$ cat src/rtl/async_fifo_rd_packer.sv
// async_fifo_rd_packer
// Read-domain consumer of async_fifo. Pops FIFO entries one per cycle and
// packs PACK consecutive entries into one wide word, lane 0 holding the
// oldest entry. Packed words leave on a valid/ready stream. A flush request
// releases a partially filled word together with a lane-keep mask.
module async_fifo_rd_packer #(
    parameter int DATA_WIDTH = 8,
    parameter int PACK       = 4,
    parameter int CNT_WIDTH  = 16
) (
    input  logic                       rclk,
    input  logic                       rrst,
    input  logic                       rempty,
    input  logic [DATA_WIDTH-1:0]      rdata,
    output logic                       rinc,
    input  logic                       flush,
    output logic [PACK*DATA_WIDTH-1:0] out_data,
    output logic [PACK-1:0]            out_keep,
    output logic                       out_valid,
    input  logic                       out_ready,
    output logic [CNT_WIDTH-1:0]       words_out
);

    // Lane counter must reach PACK itself (a full word parked behind a
    // stalled output), so it gets one bit more than a lane index.
    localparam int CW     = $clog2(PACK) + 1;
    localparam int WORD_W = PACK * DATA_WIDTH;
    localparam logic [CW-1:0] CNT_FULL = CW'(PACK);

    logic [WORD_W-1:0] acc;
    logic [CW-1:0]     cnt;
    logic              flush_pend;

    logic              out_free;
    logic              pop;
    logic              flush_req;
    logic              word_full;
    logic              emit;
    logic [CW-1:0]     cnt_eff;
    logic [CW-1:0]     cnt_nxt;
    logic              flush_pend_nxt;
    logic [WORD_W-1:0] acc_written;
    logic [WORD_W-1:0] acc_nxt;
    logic [WORD_W-1:0] emit_word;
    logic [PACK-1:0]   keep_mask;

    // The output register can take a new word when it is empty or is being drained this edge.
    always_comb begin
        out_free = !out_valid || out_ready;
        pop      = !rrst && !rempty && (cnt < CNT_FULL);
        rinc     = pop;
    end

    // Merge the popped entry into its lane and work out the effective lane count and keep mask.
    always_comb begin
        acc_written = acc;
        for (int i = 0; i < PACK; i++) begin
            if (pop && (cnt == CW'(i))) begin
                acc_written[i*DATA_WIDTH +: DATA_WIDTH] = rdata;
            end
        end
        cnt_eff = cnt + CW'(pop);
        keep_mask = '0;
        emit_word = '0;
        for (int i = 0; i < PACK; i++) begin
            keep_mask[i] = (CW'(i) < cnt_eff);
            if (keep_mask[i]) begin
                emit_word[i*DATA_WIDTH +: DATA_WIDTH] = acc_written[i*DATA_WIDTH +: DATA_WIDTH];
            end
        end
    end

    // Decide whether a word leaves this edge; a completed word always wins over a pending flush.
    always_comb begin
        flush_req      = flush || flush_pend;
        word_full      = (cnt_eff == CNT_FULL);
        emit           = 1'b0;
        cnt_nxt        = cnt_eff;
        acc_nxt        = acc_written;
        flush_pend_nxt = flush_req;
        if (word_full) begin
            if (out_free) begin
                emit           = 1'b1;
                cnt_nxt        = '0;
                acc_nxt        = '0;
                flush_pend_nxt = 1'b0;
            end
        end else if (flush_req) begin
            if (cnt_eff == '0) begin
                flush_pend_nxt = 1'b0;
            end else if (out_free) begin
                emit           = 1'b1;
                cnt_nxt        = '0;
                acc_nxt        = '0;
                flush_pend_nxt = 1'b0;
            end
        end
    end

    // Accumulator, lane count and pending-flush state; reset discards any partial word.
    always_ff @(posedge rclk) begin
        if (rrst) begin
            acc        <= '0;
            cnt        <= '0;
            flush_pend <= 1'b0;
        end else begin
            acc        <= acc_nxt;
            cnt        <= cnt_nxt;
            flush_pend <= flush_pend_nxt;
        end
    end

    // Output register: load on emit, hold while stalled, drop valid once accepted with nothing new.
    always_ff @(posedge rclk) begin
        if (rrst) begin
            out_data  <= '0;
            out_keep  <= '0;
            out_valid <= 1'b0;
        end else if (emit) begin
            out_data  <= emit_word;
            out_keep  <= keep_mask;
            out_valid <= 1'b1;
        end else if (out_ready) begin
            out_valid <= 1'b0;
        end
    end

    // Count words accepted downstream; wraps naturally at the counter width.
    always_ff @(posedge rclk) begin
        if (rrst) begin
            words_out <= '0;
        end else if (out_valid && out_ready) begin
            words_out <= words_out + CNT_WIDTH'(1);
        end
    end

endmodule

$ cat config.mk
export PLATFORM = asap7
export DESIGN_NAME = async_fifo_rd_packer
export DESIGN_NICKNAME = d
export VERILOG_FILES = /design/src/rtl/async_fifo_rd_packer.sv
export SDC_FILE = /design/constraint.sdc
export NUM_CORES = 1
export LEC_CHECK = 0
export ABC_CLOCK_PERIOD_IN_PS = 290
export BUFFER_PORTS_ARGS = -buffer_cell BUFx2_ASAP7_75t_R
export CORE_MARGIN = 1
export CORE_UTILIZATION = 34
export CORNER = TC
export DETAILED_ROUTE_END_ITERATION = 8
export SYNTH_ARGS = -nofsm -noshare
export SYNTH_HDL_FRONTEND = slang
export SYNTH_SLANG_ARGS = --single-unit
$ cat constraint.sdc
# times in ps, capacitances in fF
create_clock -name rclk -period 290 [get_ports rclk]
set_input_delay 14.5 -clock rclk [delete_from_list [all_inputs] [get_ports rclk]]
set_output_delay 14.5 -clock rclk [all_outputs]
set_load 2 [all_outputs]
==> results of run 1 <==
==> registers in the layout, indices dropped and copies added, names as in the netlist <==
| signal | count |
|---|---|
| cnt | 3 |
| out_keep | 4 |
| flush_pend | 1 |
| words_out | 16 |
| out_valid | 1 |
| out_data | 32 |
| acc | 32 |
==> area by class of cell <==
type	instances	area, um^2
clock buffers	12	1.36
clock inverters	2	0.146
fillers	847	101
inverters	68	2.99
multi-input cells	275	28.0
flip-flops and latches	89	26.0
well taps	96	2.80
repair buffers	111	8.72
==> cells in the mapped netlist (all sizes together) (10+ instances only) <==
library cell | instances | area share [%]
AND2 | 24 | 3.6
AND3 | 29 | 4.3
AND5 | 16 | 3.1
AO21 | 39 | 5.7
BUF | 31 | 4.7
DFFHQN | 89 | 44
INV | 68 | 5.0
NAND2 | 10 | 1.6
NOR2 | 51 | 7.6
OA211 | 11 | 2.2
OAI21 | 15 | 2.9
OR2 | 12 | 1.8
OR3 | 16 | 2.3
OR4 | 17 | 2.9
==> cell families after synthesis <==
family | count (synthesis) | synth area share [%]
and+or+nand+nor | 182 | 28.7
xor gates and xnor gates | 5 | 1.35
buffers and inverters | 99 | 9.72
DFF | 89 | 43.6
AOI/OAI and AO/OA | 88 | 16.7
==> power by group <==
group | switching (mW) | internal (mW) | leakage (nW) | total (mW)
registers | 0.00329 | 0.370 | 19.6 | 0.373
clock network | 0.117 | 0.0858 | 1.81 | 0.203
logic | 0.0402 | 0.0244 | 46.6 | 0.0647
total | 0.161 | 0.480 | 68.1 | 0.641
==> per-layer routing <==
layer | wire, um | GRT usage (%) | vias to the layer above | part of all wire (%)
M1 | - | - | 1736 | -
M2 | 513 | 15.2 | 2346 | 43
M3 | 555 | 12.2 | 187 | 46
M4 | 97 | 2.46 | 45 | 8.1
M5 | 32 | 1.88 | 0 | 2.7
M6 | 0 | 0 | 0 | 0
M7 | 0 | 0 | - | 0
==> stage by stage <==
stage / power (mW) / cell area [um^2]
3_5_place_dp: 0.451 / 67.4
6_report: 0.641 / 70.0
2_1_floorplan: 0.439 / 59.9
4_1_cts: 0.645 / 69.9
5_1_grt: 0.659 / 70.0
3_3_place_gp: 0.451 / 67.4
==> critical path: stages (launching register included) <==
cell	delay, ps
DFFHQNx2	77
NAND2x1	25
AO21x1	35
AOI221x1	24
BUFx3	40
OR4x1	47
OAI21x1	10
==> worst min path at each step <==
| stage | startpoint | to | slack, ps | depth (start not counted) |
|---|---|---|---|---|
| final | rdata[4] | acc[4] | 7 | 5 |
| after global routing | rdata[3] | acc[3] | 4 | 5 |
| after CTS | rdata[3] | acc[3] | 5 | 5 |
| after detailed placement | out_data[31] | out_data[31] | 52 | 1 |
| after global placement | out_data[31] | out_data[31] | 53 | 1 |
| after floorplan | out_ready | words_out[0] | 37 | 2 |
==> repair_timing <==
action                                  in CTS  in global routing
endpoints found under the setup margin      10                 25
gates resized for setup                      0                  2
hold endpoints to repair                    20                  0
hold buffers                                10                  0
setup buffers                                3                  1
gates cloned                                 0                  0
pin swaps                                    0                  0
==> results.sh, run 1 <==
export IMPL_status="finished, final reports clean"
export IMPL_die_area_um2=232
export IMPL_cts_buffer_depth=2
export IMPL_rsz0062_at_grt="false"
export IMPL_cp_start_kind="flop"
export IMPL_post_route_util_pct=41.0
export IMPL_r2r_start="cnt[1]"
export IMPL_io_pins=67
export IMPL_maxSlewHeadroom_pct=50.7
export IMPL_synth_cell_types=33
export IMPL_routedWlPerCell_um=1.83
export IMPL_fin_cells=653
export IMPL_syn_area_um2=59.6
export IMPL_drive_gt1_share_pct=33.8
export IMPL_numCtsBuffers=9
export IMPL_ys_warn_count=1
export IMPL_ff2ff_path_depth=6
export IMPL_cts_tree="built"
export IMPL_fin_nets=567
export IMPL_final_cell_mix="DFFHQNx1, BUFx2, INVx1"
export IMPL_cellLeakagePower_nw=68.1
export IMPL_hold_violations=0
export IMPL_insertion_delay_ps=65
export IMPL_ys_seq_area_share_pct=43.6
export IMPL_die_width_um=15.2
export IMPL_dr_total_vias=4314
export IMPL_post_place_ws_ps=-0.364
export IMPL_rrSetupSlack_ps=9
export IMPL_track_usage_pct=6.50
export IMPL_synthFlopType="DFFHQNx1"
export IMPL_clkSinkCount=89
export IMPL_drv_cap=0
export IMPL_drt_wl_total_um=1200
export IMPL_root_buffer="BUFx4"
export IMPL_worst_setup_path_type="reg -> reg"
export IMPL_finalMaxSlewViolations=0
export IMPL_p_per_area_mw_per_mm2=9160
export IMPL_syn_instance_count=463
export IMPL_dp_hpwl_um=891
export IMPL_fp_dieH_um=15.2
export IMPL_drt_pass1_iter_count=3
export IMPL_grt_pass1_wl_um=1920
export IMPL_cp_max_fo=19
export IMPL_start_util_pct=34.9
export IMPL_drtAntennaViolNets=0
export IMPL_rr_endpoint="out_data[14]"
export IMPL_cts_htree_levels=3
export IMPL_path_clk_slew_ps=27
export IMPL_finalCritPeriodShare_pct=96.8
export IMPL_placedCellCount=625
export IMPL_gp_congestion=0.532
export IMPL_crit_path_start="cnt[1]"
export IMPL_drt_iter0_markers=63
export IMPL_tns_ps=0
export IMPL_syn_to_final_growth_pct=17.5
export IMPL_worst_ep_arrival_time_ps=331
export IMPL_async_flop_share_pct=0
export IMPL_holdWs_ps=7.17
export IMPL_worstMarginPinSlew_ps=158
export IMPL_peakVddDrop_mv=3.23
export IMPL_finalSetupViolations=0
export IMPL_portBuffers=66
export IMPL_crit_path_end_kind="flop"
export IMPL_fmax_mhz=3560
export IMPL_avgSynthCellArea_um2=0.129
export IMPL_drcViolationCount=0
export IMPL_syn_num_nets=476
export IMPL_core_um2=171
export IMPL_grt_max_degree=49
export IMPL_diodes=0
export IMPL_hold_path_class="in -> reg"
export IMPL_std_cell_rows=48
export IMPL_cp_data_required_time_ps=340
export IMPL_final_common_cell="DFFHQNx1"
export IMPL_first_global_vias=4014
export IMPL_vias_per_cell=6.61
export IMPL_fin_ws_ps=9.21
export IMPL_fin_skew_ps=4.60
export IMPL_synth_seq_cells=89
export IMPL_fin_crit_ps=281
export IMPL_endpoint="out_data[14]"
export IMPL_grt_overflow_total=0
Note: power is estimated with default switching activity, not from simulation.
==> run 2: changes to the inputs <==
--- a/config.mk
+++ b/config.mk
@@ -11,6 +11,7 @@
 export CORE_UTILIZATION = 34
 export CORNER = TC
 export DETAILED_ROUTE_END_ITERATION = 8
+export PLACE_DENSITY = 0.57
 export SYNTH_ARGS = -nofsm -noshare
 export SYNTH_HDL_FRONTEND = slang
 export SYNTH_SLANG_ARGS = --single-unit
==> run 2 against run 1 <==
Against the previous run: worst setup slack got worse by 0.26 ps; via count fell by 2.6%; register-to-register slack barely moved; final cell count rose by 0.92%; sequential power barely moved; first-iteration DRC count rose by 51%; power rose by 10%; largest cell class unchanged; largest power group unchanged.
==> results.sh, run 2 (same netlist as run 1, synthesis figures left out) <==
export IMPL_status="finished, final reports clean"
export IMPL_cp_data_required_time_ps=347
export IMPL_peakVddDrop_mv=4.07
export IMPL_cts_buffer_depth=2
export IMPL_worst_setup_path_type="reg -> reg"
export IMPL_design_area_um2=71.5
export IMPL_hold_path_class="in -> reg"
export IMPL_worst_ep_arrival_time_ps=338
export IMPL_cts_htree_levels=3
export IMPL_drcViolationCount=0
export IMPL_critPathMaxStageDelay_ps=60
export IMPL_rrSetupSlack_ps=9
export IMPL_grt_overflow_total=0
export IMPL_rr_endpoint="words_out[15]"
export IMPL_root_buffer="BUFx4"
export IMPL_crit_path_end_kind="flop"
export IMPL_place_area_um2=68.3
export IMPL_hold_violations=0
export IMPL_clkSinkCount=89
export IMPL_drt_iter0_markers=95
export IMPL_fmax_mhz=3560
export IMPL_maxSlewHeadroom_pct=48.6
export IMPL_cp_num_cells=5
export IMPL_ff2ff_path_depth=5
export IMPL_cts_tree="built"
export IMPL_m3_usage_pct=13.2
export IMPL_dr_total_vias=4200
export IMPL_fp_dieH_um=15.2
export IMPL_whs_path_depth=4
export IMPL_track_usage_pct=6.55
export IMPL_cp_start_kind="flop"
export IMPL_fill_cells=888
export IMPL_drive_gt1_share_pct=34.5
export IMPL_crit_path_start="words_out[1]"
export IMPL_numCtsBuffers=9
export IMPL_final_common_cell="DFFHQNx1"
export IMPL_grt_max_degree=49
export IMPL_cp_max_fo=6
export IMPL_placedCellCount=632
export IMPL_fin_nets=571
export IMPL_p_per_area_mw_per_mm2=9900
export IMPL_finalCritPeriodShare_pct=96.9
export IMPL_portBuffers=66
export IMPL_fin_cells=659
export IMPL_r2r_start="words_out[1]"
export IMPL_final_cell_mix="DFFHQNx1, BUFx2, INVx1"
export IMPL_cp_num_buf_inv=0
export IMPL_grt_pass1_wl_um=1930
export IMPL_finalSetupViolations=0
export IMPL_vias_per_cell=6.37
export IMPL_largest_registers="acc (32), out_data (32), words_out (16)"
export IMPL_fin_crit_ps=281
export IMPL_gp_congestion=0.543
export IMPL_post_route_util_pct=41.9
export IMPL_cellLeakagePower_nw=71.1
export IMPL_insertion_delay_ps=66
export IMPL_fin_skew_ps=4.47
export IMPL_tns_ps=0
export IMPL_endpoint="words_out[15]"
export IMPL_grt_use_m4_pct=2.95
export IMPL_dp_hpwl_um=890
export IMPL_std_cell_rows=48
export IMPL_io_pins=67
export IMPL_cp_cell_sequence="OR4x1, OR5x1, OR5x1, OR4x1, NAND2x1"
export IMPL_worstMarginPinSlew_ps=164
export IMPL_die_width_um=15.2
export IMPL_drtAntennaViolNets=0
export IMPL_start_util_pct=34.9
export IMPL_drv_cap=0
export IMPL_routedWlPerCell_um=1.82
export IMPL_m2_usage_pct=14.1
export IMPL_drt_pass1_iter_count=3
export IMPL_diodes=0
export IMPL_grt_busiest_layer="M2"
export IMPL_path_delay_family="simple AND/OR/NAND/NOR gates"
export IMPL_path_clk_slew_ps=28
export IMPL_drt_wl_total_um=1200
export IMPL_finalMaxSlewViolations=0
export IMPL_first_global_vias=4064
export IMPL_slowest_stage="OR5x1"
export IMPL_die_area_um2=232
export IMPL_rsz0062_at_grt="true"
export IMPL_syn_to_final_growth_pct=20.0
export IMPL_fin_total_pwr_uw=707
export IMPL_core_um2=171
-- run 2: metal layers --
| layer | wire length [um] | up-vias |
|---|---|---|
| M3 | 598 | 163 |
| M5 | 28 | 0 |
| M2 | 476 | 2244 |
| M1 | - | 1746 |
| M6 | 0 | 0 |
| M4 | 98 | 47 |
| M7 | 0 | - |
-- run 2: worst min path at each step --
| stage | startpoint | end |
|---|---|---|
| global placement | out_data[24] | out_data[24] |
| CTS | out_ready | words_out[0] |
| finish | out_ready | words_out[0] |
| detailed placement | out_data[31] | out_data[31] |
| global route | out_ready | words_out[0] |
| floorplan | out_ready | words_out[0] |
-- run 2: power by group --
part	total [mW]	switching [mW]	internal, mW
combinational	0.0673	0.0410	0.0262
sequential	0.373	0.00319	0.370
clock	0.267	0.130	0.137
-- run 2: what timing repair did --
action                                 in CTS  in global routing
setup endpoints to repair                   8                 19
cloned                                      0                  0
setup buffers                               1                  0
endpoints found under the hold margin      21                  0
resized for setup                           0                  3
hold buffers                               10                  0
-- run 2: worst reg2reg max path, delay by kind of cell (launching register included) --
family | cells | stage delay [ps]
AND/OR/NAND/NOR | 5 | 215
flip-flops | 1 | 57
-- run 2: layout make-up --
cell class	count	area (um^2)	area share, %
clock inverter	4	0.335	0.469
sequential	89	26.0	36.3
timing repair buffer	115	9.45	13.2
inverter	68	2.99	4.18
multi-input combinational	275	28.0	39.2
clock buffer	12	1.91	2.67
tap	96	2.80	3.92
-- run 2: stage by stage --
stage | hold WS (ps) | setup slack (ps)
finish | 4.36 | 8.96
global route | 1.05 | -0.352
CTS | 2.13 | 4.30
detailed placement | 52.6 | 1.15
global placement | 52.5 | 7.07
floorplan | 36.8 | -6.28
==> run 3: changes to the inputs <==
--- a/config.mk
+++ b/config.mk
@@ -6,7 +6,8 @@
 export NUM_CORES = 1
 export LEC_CHECK = 0
 export ABC_CLOCK_PERIOD_IN_PS = 290
-export BUFFER_PORTS_ARGS = -buffer_cell BUFx2_ASAP7_75t_R
+export BUFFER_PORTS_ARGS = -buffer_cell BUFx4_ASAP7_75t_R
+export CORE_ASPECT_RATIO = 0.8
 export CORE_MARGIN = 1
 export CORE_UTILIZATION = 34
 export CORNER = TC
==> run 3 against run 2 <==
Against the previous run: cell area rose by 0.53%; die area is 0.15% higher; sequential share of layout area decreased by 0.19 points; largest power group unchanged; register-to-register slack got worse by 3 ps; critical endpoint unchanged.
==> results.sh, run 3 (same netlist as run 1, synthesis figures left out) <==
export IMPL_status="finished, final reports clean"
export IMPL_p_sw_share_pct=24.1
export IMPL_fin_ws_ps=5.92
export IMPL_fp_dieH_um=13.8
export IMPL_io_pins=67
export IMPL_routedWlPerCell_um=1.87
export IMPL_drt_wl_total_um=1200
export IMPL_finalSetupViolations=0
export IMPL_hold_path_class="in -> reg"
export IMPL_p_sw_uw=159
export IMPL_hold_violations=0
export IMPL_start_util_pct=34.8
export IMPL_cp_start_kind="flop"
export IMPL_clockPowerShare_pct=33.0
export IMPL_worst_ep_arrival_time_ps=337
export IMPL_die_area_um2=232
export IMPL_p_per_area_mw_per_mm2=9180
export IMPL_grt_max_degree=49
export IMPL_drt_pass1_iter_count=4
export IMPL_drt_iter0_markers=102
export IMPL_cp_data_required_time_ps=343
export IMPL_grt_overflow_total=0
export IMPL_largest_registers="acc (32), out_data (32), words_out (16)"
export IMPL_internal_power_uw=500
export IMPL_grt_pass1_wl_um=1950
export IMPL_post_place_ws_ps=3.16
export IMPL_crit_path_end_kind="flop"
export IMPL_drcViolationCount=0
export IMPL_clkSinkCount=89
export IMPL_finalCritPeriodShare_pct=98.0
export IMPL_drive_gt1_share_pct=33.6
export IMPL_diodes=0
export IMPL_combPwrFrac_pct=10.4
export IMPL_cts_htree_levels=3
export IMPL_seqPwrFrac_pct=56.6
export IMPL_path_clk_slew_ps=25
export IMPL_cts_tree="built"
export IMPL_fin_skew_ps=3.77
export IMPL_drtAntennaViolNets=0
export IMPL_track_usage_pct=6.49
export IMPL_post_route_util_pct=42.0
export IMPL_peakVddDrop_mv=3.59
export IMPL_fin_crit_ps=284
export IMPL_cellLeakagePower_nw=74.3
export IMPL_cts_buffer_depth=2
export IMPL_worstMarginPinSlew_ps=176
export IMPL_die_width_um=16.8
export IMPL_dr_total_vias=4212
export IMPL_numCtsBuffers=9
export IMPL_tns_ps=0
export IMPL_syn_to_final_growth_pct=20.6
export IMPL_cp_max_fo=6
export IMPL_fin_nets=564
export IMPL_gp_congestion=0.566
export IMPL_vias_per_cell=6.56
export IMPL_final_cell_mix="DFFHQNx1, BUFx4, INVx1"
export IMPL_worst_setup_path_type="reg -> reg"
export IMPL_core_um2=171
export IMPL_dp_hpwl_um=888
export IMPL_first_global_vias=3992
export IMPL_std_cell_rows=43
export IMPL_drv_cap=0
export IMPL_finalMaxSlewViolations=0
export IMPL_portBuffers=66
export IMPL_insertion_delay_ps=65
export IMPL_fmax_mhz=3520
export IMPL_holdWs_ps=5.08
export IMPL_root_buffer="BUFx4"
export IMPL_maxSlewHeadroom_pct=44.9
export IMPL_final_common_cell="DFFHQNx1"
==> run 3: critical path, cell delays in order (launching register included) <==
cell,delay [ps]
DFFHQNx1,56
OR4x1,44
OR5x1,53
OR5x1,62
OR4x1,43
NAND2x1,12
==> run 3: repair_timing <==
item | in CTS | in global routing
setup buffers | 1 | 3
pin swaps | 0 | 3
hold endpoints to repair | 10 | 0
hold buffers | 9 | 0
resized for setup | 0 | 4
endpoints found under the setup margin | 4 | 20
==> run 3: stage by stage <==
stage | cell area [um^2] | std cells | total power [mW]
final | 71.9 | 642 | 0.659
after global routing | 71.9 | 642 | 0.679
after CTS | 71.5 | 639 | 0.664
after detailed placement | 69.0 | 613 | 0.455
after global placement | 69.0 | 613 | 0.455
after floorplan | 59.9 | 463 | 0.439
==> run 3: area by class of cell <==
| cell class | count | area (um^2) |
|---|---|---|
| clock buffer | 15 | 1.66 |
| clock inverter | 1 | 0.0729 |
| fill | 863 | 99.3 |
| inverter | 68 | 2.99 |
| multi-input combinational | 275 | 28.0 |
| sequential | 89 | 26.0 |
| tap | 86 | 2.51 |
| timing repair buffer | 108 | 10.6 |
==> run 3: final timing paths <==
path                                    from             to  slack (ps)  cells past startpoint
worst max register to register  words_out[1]  words_out[15]           6                      5
worst min register to register  out_data[27]   out_data[27]          53                      1
worst min-delay path                   flush     flush_pend           5                      4
worst max-delay path            words_out[1]  words_out[15]           6                      5
==> run 3: metal layers <==
metal | vias to the layer above | global-route usage (%) | wire length [um]
M7 | - | 0 | 0
M6 | 0 | 0 | 0
M5 | 0 | 1.84 | 31
M4 | 47 | 2.53 | 96
M3 | 199 | 11.9 | 549
M2 | 2234 | 15.5 | 522
M1 | 1732 | - | -
==> run 3: power by group through the flow <==
stage                     logic (mW)  clock network (mW)  registers, mW
after floorplan               0.0512                   0          0.388
after global placement        0.0660                   0          0.389
after detailed placement      0.0661                   0          0.389
after CTS                     0.0685               0.223          0.373
after global routing          0.0723               0.234          0.373
final                         0.0684               0.218          0.373
